[src/rtl/vga_pkg.sv]
// Shared VGA fill definitions: default resolution and widths, the fill
// FSM state encoding and the fill-mode constants.
package vga_pkg;
  localparam int H_RES_DEF   = 640;
  localparam int V_RES_DEF   = 480;
  localparam int X_W_DEF     = 10;
  localparam int Y_W_DEF     = 9;
  localparam int COLOR_W_DEF = 3;

  typedef enum logic [1:0] {
    ST_IDLE = 2'd0,
    ST_LOAD = 2'd1,
    ST_RUN  = 2'd2,
    ST_DONE = 2'd3
  } fill_state_t;

  localparam logic MODE_SOLID   = 1'b0;
  localparam logic MODE_CHECKER = 1'b1;
endpackage

[src/rtl/raster_cursor.sv]
// Raster x/y cursor over an inclusive rectangle.
// Ports:
//   clk, rst          clock / async active-high reset
//   i_load            load cursor to (i_x0,i_y0) and capture bounds
//   i_adv             advance one pixel in raster order
//   i_x0, i_x1, i_y1  rectangle bounds (already clamped by the caller)
//   o_x, o_y          current cursor position
//   o_last            cursor sits on (x1,y1)
module raster_cursor #(
  parameter int X_W = 10,
  parameter int Y_W = 9
) (
  input  logic           clk,
  input  logic           rst,
  input  logic           i_load,
  input  logic           i_adv,
  input  logic [X_W-1:0] i_x0,
  input  logic [X_W-1:0] i_x1,
  input  logic [Y_W-1:0] i_y0,
  input  logic [Y_W-1:0] i_y1,
  output logic [X_W-1:0] o_x,
  output logic [Y_W-1:0] o_y,
  output logic           o_last
);
  localparam logic [X_W-1:0] X_ONE = X_W'(1);
  localparam logic [Y_W-1:0] Y_ONE = Y_W'(1);

  logic [X_W-1:0] r_x, r_x0, r_x1;
  logic [Y_W-1:0] r_y, r_y1;
  logic           w_last;

  assign w_last = (r_x == r_x1) && (r_y == r_y1);

  always_ff @(posedge clk or posedge rst) begin
    if (rst) begin
      r_x  <= '0;
      r_y  <= '0;
      r_x0 <= '0;
      r_x1 <= '0;
      r_y1 <= '0;
    end else if (i_load) begin
      r_x  <= i_x0;
      r_y  <= i_y0;
      r_x0 <= i_x0;
      r_x1 <= i_x1;
      r_y1 <= i_y1;
    end else if (i_adv && !w_last) begin
      // The last pixel does not advance, so the outputs keep showing the
      // final written coordinate once the fill is over.
      if (r_x == r_x1) begin
        r_x <= r_x0;
        r_y <= r_y + Y_ONE;
      end else begin
        r_x <= r_x + X_ONE;
      end
    end
  end

  assign o_x    = r_x;
  assign o_y    = r_y;
  assign o_last = w_last;
endmodule

[src/rtl/rect_fill_engine.sv]
// Rectangle fill engine: writes a solid color or a two-color checker over
// an inclusive, clamped rectangle, one pixel per granted cycle.
// Ports:
//   clk, program_reset          clock / async active-high reset
//   start, mode, x0..y1,        fill request; everything but start is
//   color_a, color_b            latched on the accepted start edge
//   grant                       frame-buffer write port granted
//   busy, done                  status / one-cycle completion pulse
//   vga_x, vga_y, vga_color,    frame-buffer write port
//   vga_wren
module rect_fill_engine
  import vga_pkg::*;
#(
  parameter int H_RES   = H_RES_DEF,
  parameter int V_RES   = V_RES_DEF,
  parameter int X_W     = X_W_DEF,
  parameter int Y_W     = Y_W_DEF,
  parameter int COLOR_W = COLOR_W_DEF
) (
  input  logic               clk,
  input  logic               program_reset,
  input  logic               start,
  input  logic               mode,
  input  logic [X_W-1:0]     x0,
  input  logic [X_W-1:0]     x1,
  input  logic [Y_W-1:0]     y0,
  input  logic [Y_W-1:0]     y1,
  input  logic [COLOR_W-1:0] color_a,
  input  logic [COLOR_W-1:0] color_b,
  input  logic               grant,
  output logic               busy,
  output logic               done,
  output logic [X_W-1:0]     vga_x,
  output logic [Y_W-1:0]     vga_y,
  output logic [COLOR_W-1:0] vga_color,
  output logic               vga_wren
);
  localparam logic [X_W-1:0] X_MAX = X_W'(H_RES - 1);
  localparam logic [Y_W-1:0] Y_MAX = Y_W'(V_RES - 1);

  fill_state_t r_state, w_next;

  logic               r_mode;
  logic [X_W-1:0]     r_x0, r_x1;
  logic [Y_W-1:0]     r_y0, r_y1;
  logic [COLOR_W-1:0] r_ca, r_cb;

  logic [X_W-1:0] w_x0c, w_x1c;
  logic [Y_W-1:0] w_y0c, w_y1c;
  logic           w_empty, w_load, w_adv, w_last;

  // Request capture; only an idle engine takes a new request.
  always_ff @(posedge clk or posedge program_reset) begin
    if (program_reset) begin
      r_mode <= MODE_SOLID;
      r_x0   <= '0;
      r_x1   <= '0;
      r_y0   <= '0;
      r_y1   <= '0;
      r_ca   <= '0;
      r_cb   <= '0;
    end else if (r_state == ST_IDLE && start) begin
      r_mode <= mode;
      r_x0   <= x0;
      r_x1   <= x1;
      r_y0   <= y0;
      r_y1   <= y1;
      r_ca   <= color_a;
      r_cb   <= color_b;
    end
  end

  // Clamp to the visible frame; after this no counter can run past it.
  assign w_x0c   = (r_x0 > X_MAX) ? X_MAX : r_x0;
  assign w_x1c   = (r_x1 > X_MAX) ? X_MAX : r_x1;
  assign w_y0c   = (r_y0 > Y_MAX) ? Y_MAX : r_y0;
  assign w_y1c   = (r_y1 > Y_MAX) ? Y_MAX : r_y1;
  assign w_empty = (w_x0c > w_x1c) || (w_y0c > w_y1c);

  assign w_load = (r_state == ST_LOAD) && !w_empty;
  assign w_adv  = (r_state == ST_RUN) && grant;

  raster_cursor #(.X_W(X_W), .Y_W(Y_W)) u_cursor (
    .clk    (clk),
    .rst    (program_reset),
    .i_load (w_load),
    .i_adv  (w_adv),
    .i_x0   (w_x0c),
    .i_x1   (w_x1c),
    .i_y0   (w_y0c),
    .i_y1   (w_y1c),
    .o_x    (vga_x),
    .o_y    (vga_y),
    .o_last (w_last)
  );

  always_ff @(posedge clk or posedge program_reset) begin
    if (program_reset) r_state <= ST_IDLE;
    else               r_state <= w_next;
  end

  always_comb begin
    w_next   = r_state;
    busy     = 1'b1;
    done     = 1'b0;
    vga_wren = 1'b0;
    unique case (r_state)
      ST_IDLE: begin
        busy = 1'b0;
        if (start) w_next = ST_LOAD;
      end
      ST_LOAD: w_next = w_empty ? ST_DONE : ST_RUN;
      ST_RUN: begin
        vga_wren = 1'b1;
        if (grant && w_last) w_next = ST_DONE;
      end
      ST_DONE: begin
        done   = 1'b1;
        w_next = ST_IDLE;
      end
      default: w_next = ST_IDLE;
    endcase
  end

  // Checker parity uses absolute coordinates so neighbouring fills tile.
  assign vga_color = (r_mode == MODE_CHECKER && (vga_x[0] ^ vga_y[0])) ? r_cb : r_ca;
endmodule

[config.mk]
export PLATFORM = asap7
export DESIGN_NAME = rect_fill_engine
export DESIGN_NICKNAME = d
export VERILOG_FILES = /design/src/rtl/vga_pkg.sv /design/src/rtl/raster_cursor.sv /design/src/rtl/rect_fill_engine.sv
export SDC_FILE = /design/constraint.sdc
export NUM_CORES = 1
export LEC_CHECK = 0
export ABC_CLOCK_PERIOD_IN_PS = 950
export BUFFER_PORTS_ARGS = -buffer_cell BUFx2_ASAP7_75t_R
export CORE_MARGIN = 1.5
export CORE_UTILIZATION = 30
export CORNER = TC
export CTS_CLUSTER_SIZE = 30
export DETAILED_ROUTE_END_ITERATION = 10
export PLACE_DENSITY = 0.51
export SLEW_MARGIN = 20
export SYNTH_ARGS = -nofsm -noshare
export SYNTH_HDL_FRONTEND = slang
export SYNTH_SLANG_ARGS = --single-unit
[constraint.sdc]
# times in ps, capacitances in fF
create_clock -name clk -period 950 [get_ports clk]
set_clock_uncertainty 15 [all_clocks]
set_input_delay 47.5 -clock clk [delete_from_list [all_inputs] [get_ports clk]]
set_output_delay 47.5 -clock clk [all_outputs]
set_load 2 [all_outputs]
==> results of run 1 <==
[cells in the mapped netlist]
| cell type | count | area (um2) |
|---|---|---|
| DFFASRHQNx1 | 95 | 36.0 |
| NAND2x1 | 72 | 6.30 |
| OA21x2 | 58 | 5.92 |
| INVx1 | 47 | 2.06 |
| AO21x1 | 36 | 3.15 |
| OA211x2 | 36 | 4.20 |
| BUFx2 | 32 | 2.33 |
| AOI21x1 | 28 | 3.27 |
| NOR2x1 | 21 | 1.84 |
| XOR2x2 | 21 | 3.37 |
| AND2x2 | 20 | 1.75 |
| XNOR2x2 | 15 | 2.41 |
| OR3x1 | 10 | 0.875 |
| OR4x1 | 9 | 0.919 |
| AND3x1 | 8 | 0.700 |
| AO221x1 | 8 | 1.17 |
| OAI21x1 | 8 | 0.933 |
| AO211x2 | 7 | 1.63 |
| AOI211x1 | 7 | 1.22 |
| AND4x1 | 5 | 0.510 |
| AO32x1 | 5 | 0.583 |
| AOI221x1 | 5 | 1.02 |
| BUFx3 | 5 | 0.437 |
| OR2x2 | 5 | 0.437 |
| BUFx6f | 3 | 0.437 |
| OR5x1 | 3 | 0.350 |
| AOI22x1 | 2 | 0.292 |
| OA222x2 | 2 | 0.350 |
| OA22x2 | 2 | 0.292 |
| AND5x1 | 1 | 0.117 |
| AO33x2 | 1 | 0.146 |
| BUFx4f | 1 | 0.117 |
| NAND2x2 | 1 | 0.146 |
| OA221x2 | 1 | 0.233 |
| OR4x2 | 1 | 0.117 |
| TIEHIx1 | 1 | 0.0437 |
[power breakdown]
group | leakage, nW | internal [mW] | switching [mW] | total (mW)
sequential | 17.7 | 0.205 | 0.0738 | 0.279
clock | 1.75 | 0.0250 | 0.0385 | 0.0635
combinational | 49.6 | 0.217 | 0.214 | 0.431
[worst max-delay path, stage by stage, from the launching register on]
cell and delay (ps):
DFFASRHQNx1 88, AO21x1 67, NAND2x1 48, XNOR2x2 44, OR3x1 35, AO21x1 29
OAI21x1 67, AO21x2 123, AO211x2 64
[worst max path at each step]
stage            start         endpoint  slack, ps  cells after the start
3_3_place_gp   r_x0[9]  u_cursor.o_x[5]        355                      8
6_report       r_x0[9]  u_cursor.o_x[5]        345                      8
2_1_floorplan  r_y0[7]  u_cursor.o_x[5]        516                     11
5_1_grt        r_x0[9]  u_cursor.o_x[5]        321                      8
3_5_place_dp   r_x0[9]  u_cursor.o_x[5]        346                      8
4_1_cts        r_x0[9]  u_cursor.o_x[5]        343                      8
[flip-flops by register name, summed over array words and instances, names as in the netlist]
signal,count
r_ca,3
r_cb,3
r_mode,1
r_state,2
r_x0,10
r_x1,10
r_y0,9
r_y1,9
u_cursor.o_x,10
u_cursor.o_y,9
u_cursor.r_x0,10
u_cursor.r_x1,10
u_cursor.r_y1,9
[kinds of logic (layout without fill, tap and decap cells)]
group | after synthesis | in the layout | share of synthesized area [%]
buffers and inverters | 88 | 228 | 6.28
flip-flops | 95 | 95 | 42.0
XOR/XNOR | 36 | 36 | 6.74
other | 1 | 95 | 0.0511
AO/OA/AOI/OAI | 206 | 206 | 28.5
AND/OR/NAND/NOR | 156 | 156 | 16.4
[cell type report]
type / count / area share (%)
sequential: 95 / 34.7
tie: 95 / 4.01
inverter: 47 / 2.01
multi-input combinational: 398 / 42.7
clock buffer: 13 / 1.27
timing repair buffer: 165 / 11.6
tap: 124 / 3.49
clock inverter: 3 / 0.211
[stage by stage]
stage	hold WS (ps)	utilization [%]
after floorplan	43.1	-
after global placement	45.0	33.9
after detailed placement	45.4	33.9
after CTS	0.0379	36.3
after global routing	0.214	36.8
final	1.89	36.8
[what timing repair did]
action                                 4_1_cts  5_1_grt
endpoints found under the hold margin       85       17
hold buffers                                73       17
gates resized for setup                      0        0
[metal layers]
| layer | vias to the layer above | GRT usage, % |
|---|---|---|
| M1 | 2390 | - |
| M2 | 3458 | 15.1 |
| M7 | - | 0 |
| M4 | 52 | 1.25 |
| M3 | 328 | 10.1 |
| M5 | 0 | 1.67 |
| M6 | 0 | 0 |
[cells in the final DEF (no fill, tap or decap), types with 9 or more instances in the layout]
master       instances
AND2x2              20
AO21x1              35
AOI21x1             28
BUFx2              166
BUFx4                9
DFFASRHQNx1         95
INVx1               46
NAND2x1             72
NOR2x1              21
OA211x2             36
OA21x2              58
OR3x1               10
OR4x1                9
TIEHIx1             95
XNOR2x2             15
XOR2x2              21
==> metrics.txt, run 1 <==
sequential cell area=between 30 and 40 um2; Pleak=~69 nW; Worst Path Required=between 900 and 1000 ps; Yosys reg bits=95; fin. max-slew vios=0; status=completed; final wirelength=about 1.8 mm; Setup Buffers After CTS=0; routed length on M4=146 um; Setup WS pre-CTS=between 300 and 400 ps; FMAX=between 1500 and 2000 MHz; Worst Hold Class=in -> async; largest net degree at the start of global routing=between 50 and 60; DRC=0; Critical Path AT=between 600 and 700 ps; Initial Util=between 30% and 40%; routability cong.=0.564; DR WL/cell=between 1.5 and 2 um; fin area=approximately 100 um2; first-pass GRT wire length=2.91 mm; reg2reg setup slack=345 ps; Least-Margin Pin Slew=about 230 ps; Peak VDD IR=about 1.4 mV; total track usage=~5.7%; drt initial violations=approximately 210; uppermost routed layer=M5; Routed M2 length=roughly 800 um; hpwl dp=about 1.4 mm; Worst Setup End Kind=flop; Worst Setup Start Kind=flop; Reg-to-Reg End=u_cursor.o_x[5]; GRT Residual Overflow=0; vias in the first global route=between 5000 and 6000; root buffer cell=BUFx4; share of cells above drive strength 1=between 40% and 50%; Clock Path Buffers=2; Std-Cell Rows=between 60 and 70; drt first pass iters=4; crit path kind=reg -> reg; Setup TNS=0 ps; routed via count=6228; Filler Cell Count=roughly 1400; Antenna diodes=0; Final WS setup=between 300 and 400 ps; dpl cell area=95.6 um2; fin crit share=63.7%; Tot Pwr=around 0.77 mW; clock latency on the worst-skew pair=66 ps; fin nets=between 800 and 900; Max-slew headroom=around 29%; H-Tree Depth=3; Routed Antenna Nets=0; reg2reg path depth=8; number of instances in the placed design=approximately 830; RSZ-0062 raised after global routing=no; Die Y=19.9 um; Final Hold Viols=0; Die X=~20 um; Vias per Instance=roughly 6.6; Num CTS Buffers=9; FF-to-FF Start=r_x0[9]; CP Max Fanout=between 40 and 50; CTS Sinks=95; PortBufs=73; Multi-input gate area=roughly 44 um2; Mapped Area=85.7 um2; synth unique cells=36; Yosys warnings=1; DIE AREA=396 um2; routed wl M3=823 um; I/O Pins=74; Layout area overhead=21.1%; max cap viols=0; Core Area=roughly 280 um2; Final setup viols=0; post-route insts no fill=940; Final Critical Period=~600 ps; Mapped Cells=about 580; Post-Syn Area per Cell=between 0.1 and 0.15 um2; TritonCTS clock tree=done; post-synthesis sequential area ratio=approximately 42%; CTS clk-pin slew, worst paths=between 20 and 30 ps; power per cell area=roughly 7500 nW/um2
No activity file was read; power rests on OpenSTA's default activity.
==> run 2, diff against run 1 <==
--- a/config.mk
+++ b/config.mk
@@ -5,14 +5,14 @@
 export SDC_FILE = /design/constraint.sdc
 export NUM_CORES = 1
 export LEC_CHECK = 0
-export ABC_CLOCK_PERIOD_IN_PS = 950
+export ABC_CLOCK_PERIOD_IN_PS = 500
 export BUFFER_PORTS_ARGS = -buffer_cell BUFx2_ASAP7_75t_R
 export CORE_MARGIN = 1.5
 export CORE_UTILIZATION = 30
 export CORNER = TC
 export CTS_CLUSTER_SIZE = 30
 export DETAILED_ROUTE_END_ITERATION = 10
-export PLACE_DENSITY = 0.51
+export PLACE_DENSITY = 0.53
 export SLEW_MARGIN = 20
 export SYNTH_ARGS = -nofsm -noshare
 export SYNTH_HDL_FRONTEND = slang
==> constraint.sdc (replaced) <==
# times in ps, capacitances in fF
create_clock -name clk -period 500 [get_ports clk]
set_clock_uncertainty 15 [all_clocks]
set_input_delay 25 -clock clk [delete_from_list [all_inputs] [get_ports clk]]
set_output_delay 25 -clock clk [all_outputs]
set_load 2 [all_outputs]
==> run 2 against run 1 <==
  * Maximum frequency up 31%
  * Critical path depth unchanged
  * Setup slack worse by 310 ps
  * Global-route usage up 0.24 points
  * Total power up 100%
  * Final cell count up 7.3%
  * Non-clock buffer count up 70
  * Core utilization up 2.0 points
  * Sequential cell count unchanged
  * Via count up 3.7%
  * Sequential power up 85%
  * Count of clock-buffer cells in the layout down 2
  * Critical path type unchanged
  * Highest routed layer unchanged
==> metrics.txt, run 2 (synthesis results as in run 1) <==
Core Area=between 200 and 300 um2; H-Tree Depth=3; TritonCTS clock tree=done; status=completed; commonest non-fill, non-tap cell in the layout=BUFx2; Worst path top cell family by delay=compound AO/OA/AOI/OAI gates; routed via count=around 6500; most frequent cells in the layout=213 x BUFx2, 95 x DFFASRHQNx1, 95 x TIEHIx1; Setup Buffers After CTS=0; Hold WS=approximately 5.4 ps; Worst Setup Start Kind=flop; Initial Util=30.4%; Layout area overhead=27.7%; Worst Setup End Kind=flop; Num CTS Buffers=9; final wirelength=1.92 mm; hpwl dp=about 1.4 mm; DIE AREA=a little under 400 um2; Worst Hold Class=in -> async; Vias per Instance=roughly 6.4; Final Critical Period=~460 ps; power per cell area=roughly 14000 nW/um2; first-pass GRT wire length=3.02 mm; Peak VDD IR=approximately 3.2 mV; Clock Path Buffers=2; DR WL/cell=approximately 1.9 um; CTS clk-pin slew, worst paths=between 20 and 30 ps; critical path cell sequence=AO21x1 > NAND2x1 > AO33x2 > OR2x2 > OA211x2 > OA21x2 > OA211x2 > AOI21x1; Final Hold Viols=0; drt first pass iters=4; I/O Pins=74; Crit-path slowest cell=DFFASRHQNx1; largest net degree at the start of global routing=78; Worst Path Required=around 530 ps; Final setup viols=0; Setup TNS=0 ps; PortBufs=73; Antenna diodes=0; CP Max Fanout=34; GRT Residual Overflow=0; fin crit share=92.7%; total track usage=under 10%; dpl cell area=approximately 100 um2; vias in the first global route=between 5000 and 6000; most frequent CP cell=OA211x2; CTS Sinks=95; Pleak=76.3 nW; drt initial violations=between 150 and 200; clock latency on the worst-skew pair=about 68 ps; Routed Antenna Nets=0; Max-slew headroom=approximately 45%; Least-Margin Pin Slew=~170 ps; fin. max-slew vios=0; FMAX=2160 MHz; crit path buf inv count=0; routability cong.=around 0.56; share of cells above drive strength 1=between 40% and 50%; hold buffer count at CTS=between 100 and 150; max cap viols=0; Critical Path AT=496 ps; fin area=between 100 and 150 um2; CTS resizes=0; Die X=just under 20 um; fin nets=930; crit-path max cell delay=78 ps; root buffer cell=BUFx4; RSZ-0062 raised after global routing=no; Std-Cell Rows=a little over 60; DRC=0; Die Y=roughly 20 um; crit path kind=reg -> reg
==> run 2: worst min-delay path, cell delays in order <==
cell and delay (ps):
BUFx2 15, BUFx2 17, BUFx2 19, INVx3 54
==> run 2: cell type report <==
cell class / count / area, um2
Sequential cell: 95 / 36.0
Clock buffer: 11 / 1.17
Fill cell: 1447 / 173
Multi-Input combinational cell: 398 / 44.3
Timing Repair Buffer: 235 / 17.7
Tap cell: 124 / 3.62
Clock inverter: 4 / 0.379
Tie cell: 95 / 4.16
Inverter: 47 / 2.08
==> run 2: layer usage <==
metal  routed length [um]  track usage (%)
M4                    121             1.31
M3                    867             11.1
M7                      0                0
M6                      0                0
M2                    860             14.8
M5                     65             2.02
==> run 2: stage by stage <==
step	utilization [%]	cells	setup WS [ps]	total power, mW
detailed placement	34.6	855	39.2	1.39
global placement	34.6	855	46.1	1.39
global route	38.8	1009	20.3	1.65
CTS	38.8	1009	37.2	1.59
floorplan	-	676	66.0	1.27
finish	38.8	1009	36.5	1.58
==> run 2: where the power goes <==
part           leakage (nW)  total [mW]  switching [mW]  internal (mW)
clock                  1.84       0.124          0.0782         0.0457
combinational          56.8       0.937           0.447          0.490
sequential             17.7       0.516           0.126          0.390
total                  76.3        1.58           0.651          0.926
==> run 2: worst paths after layout <==
path	from	end	slack (ps)	depth (start not counted)
worst min-delay path	program_reset	r_y1[2]	5	4
worst min register to register	u_cursor.r_x0[9]	u_cursor.r_x0[9]	44	1
worst max-delay path	r_x0[8]	u_cursor.r_y1[1]	36	8
worst max register to register	r_x0[8]	u_cursor.r_y1[1]	36	8
max in group asynchronous	program_reset	r_x1[1]	353	5
min in group clk	start	r_state[0]	7	4
